--- src/rtl/serial_add_ctrl.sv ---
// serial_add_ctrl
// Word-level front end for a bit-serial adder slice.
// It accepts a W-bit operand pair plus carry-in on a valid/ready handshake.
// It feeds the slice LSB-first with propagate, generate, carry-select and
// carry-in bits. It collects the slice's serial sum and final carry back into
// a W-bit result, which it returns on a second valid/ready handshake.
//
// Ports
//   clk, rst              clock; asynchronous active-high reset
//   in_valid / in_ready   operand handshake (a, b, cin)
//   out_valid / out_ready result handshake (result, cout)
//   s_c_sel, s_in_xor,    drive to the slice
//   s_in_and, s_cin
//   s_sum, s_cout         returned from the slice
module serial_add_ctrl #(
    parameter int W = 8
) (
    input  logic         clk,
    input  logic         rst,
    input  logic         in_valid,
    output logic         in_ready,
    input  logic [W-1:0] a,
    input  logic [W-1:0] b,
    input  logic         cin,
    output logic         out_valid,
    input  logic         out_ready,
    output logic [W-1:0] result,
    output logic         cout,
    output logic         s_c_sel,
    output logic         s_in_xor,
    output logic         s_in_and,
    output logic         s_cin,
    input  logic         s_sum,
    input  logic         s_cout
);

    localparam int CW = $clog2(W + 1);

    typedef enum logic [1:0] {
        IDLE  = 2'd0,
        SHIFT = 2'd1,
        DONE  = 2'd2
    } state_t;

    state_t        state_q, state_d;
    logic [CW-1:0] cnt_q, cnt_d;
    logic [W-1:0]  a_q, a_d;
    logic [W-1:0]  b_q, b_d;
    logic          cin_q, cin_d;
    logic [W-1:0]  result_q, result_d;
    logic          cout_q, cout_d;

    // Step k presents propagate bit k and generate bit k-1.
    // Padding the vectors lets cnt index them directly.
    // Position W of p_vec is 0, and position 0 of g_vec is 0.
    logic [W:0] p_vec;
    logic [W:0] g_vec;
    logic [W-1:0] sum_hit;

    assign p_vec = {1'b0, a_q ^ b_q};
    assign g_vec = {a_q & b_q, 1'b0};

    // The sum bit for position gi arrives one step after its propagate bit,
    // which is step gi+1.
    generate
        for (genvar gi = 0; gi < W; gi++) begin : g_sum_hit
            assign sum_hit[gi] = (cnt_q == CW'(gi + 1));
        end
    endgenerate

    always_comb begin
        state_d  = state_q;
        cnt_d    = cnt_q;
        a_d      = a_q;
        b_d      = b_q;
        cin_d    = cin_q;
        result_d = result_q;
        cout_d   = cout_q;
        case (state_q)
            IDLE: begin
                if (in_valid) begin
                    a_d      = a;
                    b_d      = b;
                    cin_d    = cin;
                    result_d = '0;
                    cout_d   = 1'b0;
                    cnt_d    = '0;
                    state_d  = SHIFT;
                end
            end
            SHIFT: begin
                for (int i = 0; i < W; i++) begin
                    if (sum_hit[i]) begin
                        result_d[i] = s_sum;
                    end
                end
                if (cnt_q == CW'(W)) begin
                    cout_d  = s_cout;
                    state_d = DONE;
                end else begin
                    cnt_d = cnt_q + CW'(1);
                end
            end
            DONE: begin
                if (out_ready) begin
                    state_d = IDLE;
                end
            end
            default: state_d = IDLE;
        endcase
    end

    always_ff @(posedge clk or posedge rst) begin
        if (rst) begin
            state_q  <= IDLE;
            cnt_q    <= '0;
            a_q      <= '0;
            b_q      <= '0;
            cin_q    <= 1'b0;
            result_q <= '0;
            cout_q   <= 1'b0;
        end else begin
            state_q  <= state_d;
            cnt_q    <= cnt_d;
            a_q      <= a_d;
            b_q      <= b_d;
            cin_q    <= cin_d;
            result_q <= result_d;
            cout_q   <= cout_d;
        end
    end

    logic in_shift;
    assign in_shift = (state_q == SHIFT);

    assign in_ready  = (state_q == IDLE);
    assign out_valid = (state_q == DONE);
    assign result    = result_q;
    assign cout      = cout_q;

    // Step 0 loads the word carry-in into the slice (c_sel=0).
    // A stale carry left by an aborted operation can therefore never leak
    // into the next word.
    assign s_c_sel  = in_shift & (cnt_q != '0);
    assign s_cin    = in_shift & (cnt_q == '0) & cin_q;
    assign s_in_xor = in_shift & p_vec[cnt_q];
    assign s_in_and = in_shift & g_vec[cnt_q];

endmodule

--- config.mk ---
export PLATFORM = asap7
export DESIGN_NAME = serial_add_ctrl
export DESIGN_NICKNAME = d
export VERILOG_FILES = /design/src/rtl/serial_add_ctrl.sv
export SDC_FILE = /design/constraint.sdc
export NUM_CORES = 1
export LEC_CHECK = 0
export ABC_AREA = 1
export BUFFER_PORTS_ARGS = -buffer_cell BUFx2_ASAP7_75t_R
export CORE_ASPECT_RATIO = 0.9
export CORE_MARGIN = 1
export CORE_UTILIZATION = 57
export CORNER = TC
export CTS_CLUSTER_SIZE = 10
export DETAILED_ROUTE_END_ITERATION = 10
export PLACE_DENSITY = 0.93
export SETUP_SLACK_MARGIN = 2.0
export SLEW_MARGIN = 15
export SYNTH_ARGS = -nofsm -noshare
export SYNTH_HDL_FRONTEND = slang
export SYNTH_SLANG_ARGS = --single-unit
--- constraint.sdc ---
# times in ps, capacitances in fF
create_clock -name clk -period 250 [get_ports clk]
set_input_delay 25 -clock clk [delete_from_list [all_inputs] [get_ports clk]]
set_output_delay 25 -clock clk [all_outputs]
set_load 0.5 [all_outputs]
==> impl_metrics.tcl, run 1 <==
set metrics [dict create \
    ir_drop_mv 6.14 \
    path_buf_inv 2 \
    drive_gt1_share_pct 38.7 \
    relSlewSlack_pct 69.8 \
    grt_use_m3_pct 17.4 \
    final_core_util_pct 78.6 \
    synth_seq_cells 32 \
    die_w_um 9.44 \
    grt.total_usage_pct 8.16 \
    yosysMostFrequentCell "NOR2x1" \
    wl_um 510 \
    final.setup.worst_slack_ps -27.0 \
    hp-class "in2async" \
    drc_errors 0 \
    synth.top_cells.by_area "DFFASRHQNx1 (43%), NOR2x1 (12%), AO21x1 (6.5%)" \
    wl_per_cell_um 1.41 \
    crit_cells 7 \
    grt-ovfl-total 0 \
    rr_worst_depth 8 \
    violations "setup timing" \
    gp_congestion 0.492 \
    viasPerCell 5.65 \
    synthArstFlopShare_pct 100 \
    clkTransAtPathRegs_ps 29 \
    grt_use_m2_pct 16.4 \
    grt_pass1_wl_um 860 \
    crit_family "flip-flops" \
    cap_violations 0 \
    required_ps 225 \
    rsz0062_at_grt "yes" \
    critPathKind "reg2out" \
    fmax_mhz 3610 \
    use_m4_pct 3.58 \
    dp_hpwl_um 366 \
    crit_arrival_ps 252 \
    synthTopCellsByCount "NOR2x1 (38), DFFASRHQNx1 (32), INVx1 (22)" \
    yosysWarnings 1 \
    initialDrtViolationCount 22 \
    start_kind "flop" \
    vias 2040 \
    end_kind "output pin" \
    outcome "finished with violations" \
    synth_area_leader_cell "DFFASRHQNx1" \
    crit_fanout 3 \
    finalHoldViolCount 0 \
    ys_types 29 \
    grt_pass1_vias 2015 \
    syn_inst 205 \
    slew_violations 0 \
    crit_chain "INVx2, NOR2x2, NAND2x2, NOR3x1, AOI21x1, AOI21x1, BUFx3" \
    startpoint "cnt_q[2]" \
    r2r-start "cnt_q[2]" \
    clk_latency_ps 51 \
    tightestPinTransition_ps 96.6 \
    netlist_area_um2 28.4 \
    initial_core_util_pct 59.2 \
    ys_seq_area_share_pct 42.8 \
    grt_max_degree 33 \
    busiest_layer "M3" \
    rows 24 \
    fin_nets 335 \
    setup_viol 4 \
    cts_sinks 32 \
    slowest_stage "DFFASRHQNx1" \
    dieHeight_um 8.69 \
    synth_top_area_share_pct 42.8 \
    period_share_pct 111 \
    core_area_um2 47.9 \
    cts_tree "done" \
    n_antenna_cell 0 \
    cp_slowest_stage_delay_ps 81 \
    ant_nets 0 \
    synth_ff_type "DFFASRHQNx1" \
    firstDrtPassIters 3 \
    cts_inserted_buffers 5 \
    htree_levels 2 \
    setup_tns_ps -62.8 \
    area_delta_synth_final_pct 32.9 \
    root_buffer "BUFx2" \
    finalCriticalPeriod_ps 277 \
    leakage_uw 0.0265 \
    worst_path_most_repeated_cell "AOI21x1" \
    dieArea_um2 82.0 \
    io_buffers 37 \
    syn_area_per_cell_um2 0.138 \
    clockBufferDepth 2 \
    pin_count 38 \
    power.density_mw_per_mm2 26300 \
    skew_ps 5.32 \
]
[tightest hold or removal path: stages]
cell and delay [ps]:
BUFx2 15, INVx1 7, BUFx3 46
[power breakdown]
part | total, uW | internal (uW) | leakage, uW | switching [uW]
Sequential | 314 | 241 | 0.00537 | 72.1
Combinational | 586 | 288 | 0.0204 | 298
Clock | 90.2 | 41.4 | 0.000716 | 48.8
[cells in the final DEF (no fill, tap or decap), drive strengths merged, types with 2 or more instances in the layout]
master	synthesis	final
AND2	7	7
AND3	4	4
AO21	21	21
AOI21	10	10
BUF	6	83
DFFASRHQN	32	32
INV	27	27
NAND2	24	24
NAND3	3	3
NOR2	41	41
OA21	2	2
OAI21	12	12
OR3	5	5
TIEHI	1	32
XNOR2	2	2
XOR2	3	3
[per-layer routing]
layer	vias to the layer above	part of all wire (%)	routed length [um]
M2	1049	33	169
M7	-	0	0
M1	827	-	-
M5	0	2.9	15
M3	145	52	267
M4	19	11	57
M6	0	0	0
[per-stage QoR]
step	cells	power, uW	instance area (um2)	hold slack, ps	setup WS (ps)
floorplan	236	745	29.7	32.9	11.8
global placement	322	819	33.9	49.5	3.08
detailed placement	322	829	33.9	49.8	0.836
CTS	359	976	37.4	4.28	-26.8
global route	361	1030	37.7	1.74	-36.2
finish	361	990	37.7	4.46	-27.0
[timing repair]
action / CTS / global route
setup endpoints to repair: 5 / 8
resized for setup: 13 / 3
hold endpoints to repair: 19 / 0
pin swaps: 4 / 2
hold buffers: 19 / 0
setup buffers: 10 / 2
[path summary, 6_finish.rpt]
kind                              to  slack [ps]
min reg2reg                result[6]          55
max in group asynchronous   cnt_q[0]         214
min in group clk               cin_q           6
max                         s_in_and         -27
min                           b_q[6]           4
max reg2reg                 cnt_q[1]           6
[kinds of logic after synthesis]
group	share of synthesized area, %
flip-flops	42.8
buffers and inverters	6.78
other	0.154
AND/OR/NAND/NOR	30.4
XOR/XNOR	2.83
AO/OA/AOI/OAI	17.1
[cell type report]
type | count | area [um2]
Clock buffer | 8 | 0.685
Timing Repair Buffer | 75 | 6.12
Multi-Input combinational cell | 139 | 14.6
Tap cell | 48 | 1.40
Fill cell | 215 | 10.2
Sequential cell | 32 | 12.1
Inverter | 27 | 1.40
Tie cell | 32 | 1.40
[state kept, by name (all words and copies together), names as in the netlist]
signal and cells:
cin_q 1, state_q 2, a_q 8, cout 1, b_q 8, cnt_q 4, result 8
(Power assumes the default switching activity.)
==> run 2, diff against run 1 <==
==> constraint.sdc (replaced) <==
# times in ps, capacitances in fF
create_clock -name clk -period 250 [get_ports clk]
set_input_delay 25 -clock clk [delete_from_list [all_inputs] [get_ports clk]]
set_output_delay 25 -clock clk [all_outputs]
set_load 5 [all_outputs]
==> impl_metrics.tcl, run 2 (same netlist as run 1, synthesis figures left out) <==
set metrics [dict create \
    finalHoldViolCount 0 \
    power.density_mw_per_mm2 28400 \
    initial_core_util_pct 59.2 \
    grt_max_degree 31 \
    crit_family "flip-flops" \
    end_kind "output pin" \
    start_kind "flop" \
    path_buf_inv 3 \
    drive_gt1_share_pct 38.2 \
    leakage_uw 0.0271 \
    outcome "finished with violations" \
    layout.cells.most_common_list "BUFx2 (59), NOR2x1 (35), DFFASRHQNx1 (32), TIEHIx1 (32), AO21x1 (21)" \
    wl_um 561 \
    dp.cells 323 \
    setup_viol 4 \
    cap_violations 0 \
    critPathKind "reg2out" \
    period_share_pct 116 \
    gp_congestion 0.517 \
    fin_nets 336 \
    dieArea_um2 82.0 \
    skew_ps 4.51 \
    worst_path_most_repeated_cell "NOR2x1" \
    clockBufferDepth 2 \
    clkTransAtPathRegs_ps 34 \
    firstDrtPassIters 2 \
    drc_errors 0 \
    pin_count 38 \
    final_common_cell "BUFx2" \
    root_buffer "BUFx2" \
    fmax_mhz 3430 \
    initialDrtViolationCount 38 \
    fin_cells 362 \
    grt.total_usage_pct 8.65 \
    relSlewSlack_pct 56.0 \
    grt-ovfl-total 0 \
    finalCriticalPeriod_ps 291 \
    cp_slowest_stage_delay_ps 70 \
    core_area_um2 47.9 \
    die_w_um 9.44 \
    grt_pass1_vias 2065 \
    placed_area_um2 34.0 \
    dp_hpwl_um 392 \
    vias 2115 \
    grt_pass1_wl_um 905 \
    ant_nets 0 \
    crit_chain "BUFx6f, NOR2x2, INVx2, NOR2x1, NOR2x1, NAND3x1, AOI21x1, BUFx3" \
    final.setup.worst_slack_ps -41.2 \
    wl_per_cell_um 1.55 \
    slew_violations 0 \
    tightestPinTransition_ps 141 \
    crit_arrival_ps 266 \
    slowest_stage "DFFASRHQNx1" \
    hp-class "in2reg" \
    finalPower_uw 1080 \
    crit_fanout 4 \
    io_buffers 37 \
    area_delta_synth_final_pct 34.0 \
    htree_levels 2 \
    n_fill_cell 198 \
    dp_worst_setup_slack_ps -5.29 \
    dieHeight_um 8.69 \
    cts_tree "done" \
    multi_input_area_um2 14.5 \
    violations "setup timing" \
    viasPerCell 5.84 \
    cts_inserted_buffers 5 \
    regArea_um2 12.1 \
    rows 24 \
    required_ps 225 \
    n_antenna_cell 0 \
    ir_drop_mv 6.32 \
    cts_sinks 32 \
    final_area_um2 38.0 \
    rsz0062_at_grt "yes" \
    clk_latency_ps 51 \
]
-- run 2: cell types whose count changed in the layout (fill, tap and decap cells not counted), moves of 2 or more --
cell | before | now
BUFx10 | 0 | 2
NOR2x2 | 8 | 6
NOR2x1 | 33 | 35
BUFx2 | 61 | 59
-- run 2: where the power goes --
part           switching [uW]  internal, uW  total, uW  leakage (uW)
logic                     362           288        650        0.0206
clock network            51.7          66.9        119       0.00119
registers                68.8           242        310       0.00537
-- run 2: metrics by stage --
step	hold WS [ps]	setup TNS (ps)	utilization [%]
2_1_floorplan	32.9	0	-
3_3_place_gp	49.5	-4.69	71.0
3_5_place_dp	49.7	-15.2	71.0
4_1_cts	0.384	-96.1	78.3
5_1_grt	0.939	-146	79.3
6_report	3.18	-110	79.3
-- run 2: worst paths after layout --
kind | start | cells after the start | slack, ps | end
min reg2reg | result[6] | 1 | 55 | result[6]
min in group asynchronous | rst | 3 | 15 | b_q[3]
min | b[5] | 3 | 3 | b_q[5]
max reg2reg | state_q[1] | 6 | 7 | cnt_q[1]
max | cnt_q[1] | 8 | -41 | s_in_xor
max in group asynchronous | rst | 4 | 150 | a_q[4]
-- run 2: worst reg2reg max path: cells and delay by family, from the launching register on --
| family | cells | stage delay, ps |
|---|---|---|
| buffers and inverters | 2 | 50 |
| DFF | 1 | 73 |
| and+or+nand+nor | 4 | 103 |
-- run 2: layout make-up --
type / count / area share (%)
Inverter: 27 / 3.60
Clock buffer: 8 / 2.49
Tap cell: 48 / 3.68
Tie cell: 32 / 3.68
Multi-Input combinational cell: 139 / 38.2
Sequential cell: 32 / 31.9
Timing Repair Buffer: 76 / 16.5
-- run 2: what timing repair did --
item / 4_1_cts / 5_1_grt
setup buffers: 9 / 2
endpoints found under the hold margin: 19 / 1
endpoints found under the setup margin: 6 / 12
resized for setup: 9 / 5
pin swaps: 3 / 4
hold buffers: 19 / 1
-- run 2: layer usage --
metal  track usage [%]  routed length [um]  vias up
M5                3.10                  21        0
M3                18.6                 309      117
M7                   0                   0        -
M1                   -                   -      829
M4                3.02                  48       23
M6                   0                   0        0
M2                17.1                 181     1146
==> run 3, diff against run 2 <==
--- a/config.mk
+++ b/config.mk
@@ -7,7 +7,6 @@
 export LEC_CHECK = 0
 export ABC_AREA = 1
 export BUFFER_PORTS_ARGS = -buffer_cell BUFx2_ASAP7_75t_R
-export CORE_ASPECT_RATIO = 0.9
 export CORE_MARGIN = 1
 export CORE_UTILIZATION = 57
 export CORNER = TC
==> impl_metrics.tcl, run 3 (same netlist as run 1, synthesis figures left out) <==
set metrics [dict create \
    finalHoldViolCount 0 \
    dp.cells 328 \
    initialDrtViolationCount 39 \
    grt_pass1_wl_um 940 \
    pin_count 38 \
    outcome "finished with violations" \
    critPathKind "reg2out" \
    wl_per_cell_um 1.49 \
    final_area_um2 38.3 \
    end_kind "output pin" \
    root_buffer "BUFx2" \
    hp-class "in2async" \
    crit_fanout 5 \
    n_fill_cell 204 \
    drive_gt1_share_pct 39.1 \
    wl_um 550 \
    clockBufferDepth 2 \
    grt.total_usage_pct 9.27 \
    slew_violations 0 \
    skew_ps 4.27 \
    crit_arrival_ps 266 \
    die_w_um 9.06 \
    clkTransAtPathRegs_ps 30 \
    finalPower_uw 1080 \
    area_delta_synth_final_pct 35.0 \
    drc_errors 0 \
    setup_viol 4 \
    vias 2124 \
    leakage_uw 0.0273 \
    dieHeight_um 9.06 \
    ir_drop_mv 6.44 \
    dieArea_um2 82.0 \
    power.density_mw_per_mm2 28100 \
    required_ps 225 \
    grt_max_degree 33 \
    viasPerCell 5.74 \
    hold_slack_ps 4.41 \
    fmax_mhz 3430 \
    setup_tns_ps -102 \
    n_antenna_cell 0 \
    core_area_um2 47.4 \
    finalCriticalPeriod_ps 291 \
    wl_m2_um 168 \
    firstDrtPassIters 4 \
    cts_sinks 32 \
    grt-ovfl-total 0 \
    layout.cells.most_common_list "BUFx2 (58), NOR2x1 (35), DFFASRHQNx1 (32), TIEHIx1 (32), BUFx3 (26)" \
    final_common_cell "BUFx2" \
    htree_levels 2 \
    fin_nets 343 \
    violations "setup timing" \
    gp_congestion 0.495 \
    initial_core_util_pct 59.9 \
    dp_hpwl_um 382 \
    io_buffers 37 \
    start_kind "flop" \
    rows 25 \
    grt_pass1_vias 2150 \
    cts_tree "done" \
    cts_inserted_buffers 5 \
    relSlewSlack_pct 70.2 \
    dr_wl_m4_um 60 \
    cap_violations 0 \
    placed_area_um2 34.4 \
    final.setup.worst_slack_ps -41.3 \
    rsz0062_at_grt "yes" \
    m3_length_um 304 \
    period_share_pct 117 \
    ant_nets 0 \
    tightestPinTransition_ps 95.4 \
    clk_latency_ps 50 \
    fin_cells 370 \
]
[run 3: changes by cell type in the layout (fill, tap and decap cells not counted), sizes merged]
cell,before,now
BUF,84,90
[run 3: repair_timing]
| action | in CTS | in global routing |
|---|---|---|
| pin swaps | 4 | 4 |
| hold endpoints to repair | 18 | 1 |
| hold buffers | 18 | 1 |
| resized for setup | 14 | 1 |
| setup endpoints to repair | 4 | 9 |
| setup buffers | 12 | 4 |
[run 3: per-stage QoR]
stage / setup slack, ps / utilization, %
6_report: -41.3 / 80.8
5_1_grt: -50.1 / 80.8
4_1_cts: -38.2 / 79.8
3_5_place_dp: -0.392 / 72.5
3_3_place_gp: 0.183 / 72.5
2_1_floorplan: 11.4 / -
[run 3: final cells by class]
class	instances	area [um2]	area share, %
multi-input cells	139	14.5	37.9
flip-flops and latches	32	12.1	31.7
repair buffers	83	6.79	17.7
well taps	50	1.46	3.81
tie cells	32	1.40	3.65
inverters	27	1.37	3.58
clock buffers	7	0.642	1.67
[run 3: critical path, stage by stage (launching register included)]
cell and delay [ps]:
DFFASRHQNx1 70, BUFx6f 27, INVx4 8, NOR2x2 18
NAND2x1 16, NAND3x1 22, AOI21x1 13, AOI21x1 13
BUFx3 26
[run 3: path summary, 6_finish.rpt]
| path | from | end | slack, ps | depth (start not counted) |
|---|---|---|---|---|
| max | cnt_q[1] | s_in_and | -41 | 8 |
| min | rst | a_q[3] | 4 | 3 |
| max reg2reg | state_q[1] | result[5] | 6 | 8 |
| min reg2reg | cout | cout | 54 | 1 |
| max in group asynchronous | rst | state_q[0] | 215 | 3 |
| min in group clk | b[1] | b_q[1] | 8 | 3 |
[run 3: power by group]
| group | switching [uW] | internal [uW] |
|---|---|---|
| Clock | 48.5 | 41.0 |
| Sequential | 68.6 | 242 |
| Combinational | 364 | 311 |
| Total | 481 | 595 |
[run 3: metal layers]
metal  part of all wire, %  GRT usage (%)
M7                       0              0
M6                    0.18              0
M5                     2.9           2.27
M4                      11           3.98
M3                      55           21.4
M2                      31           17.0
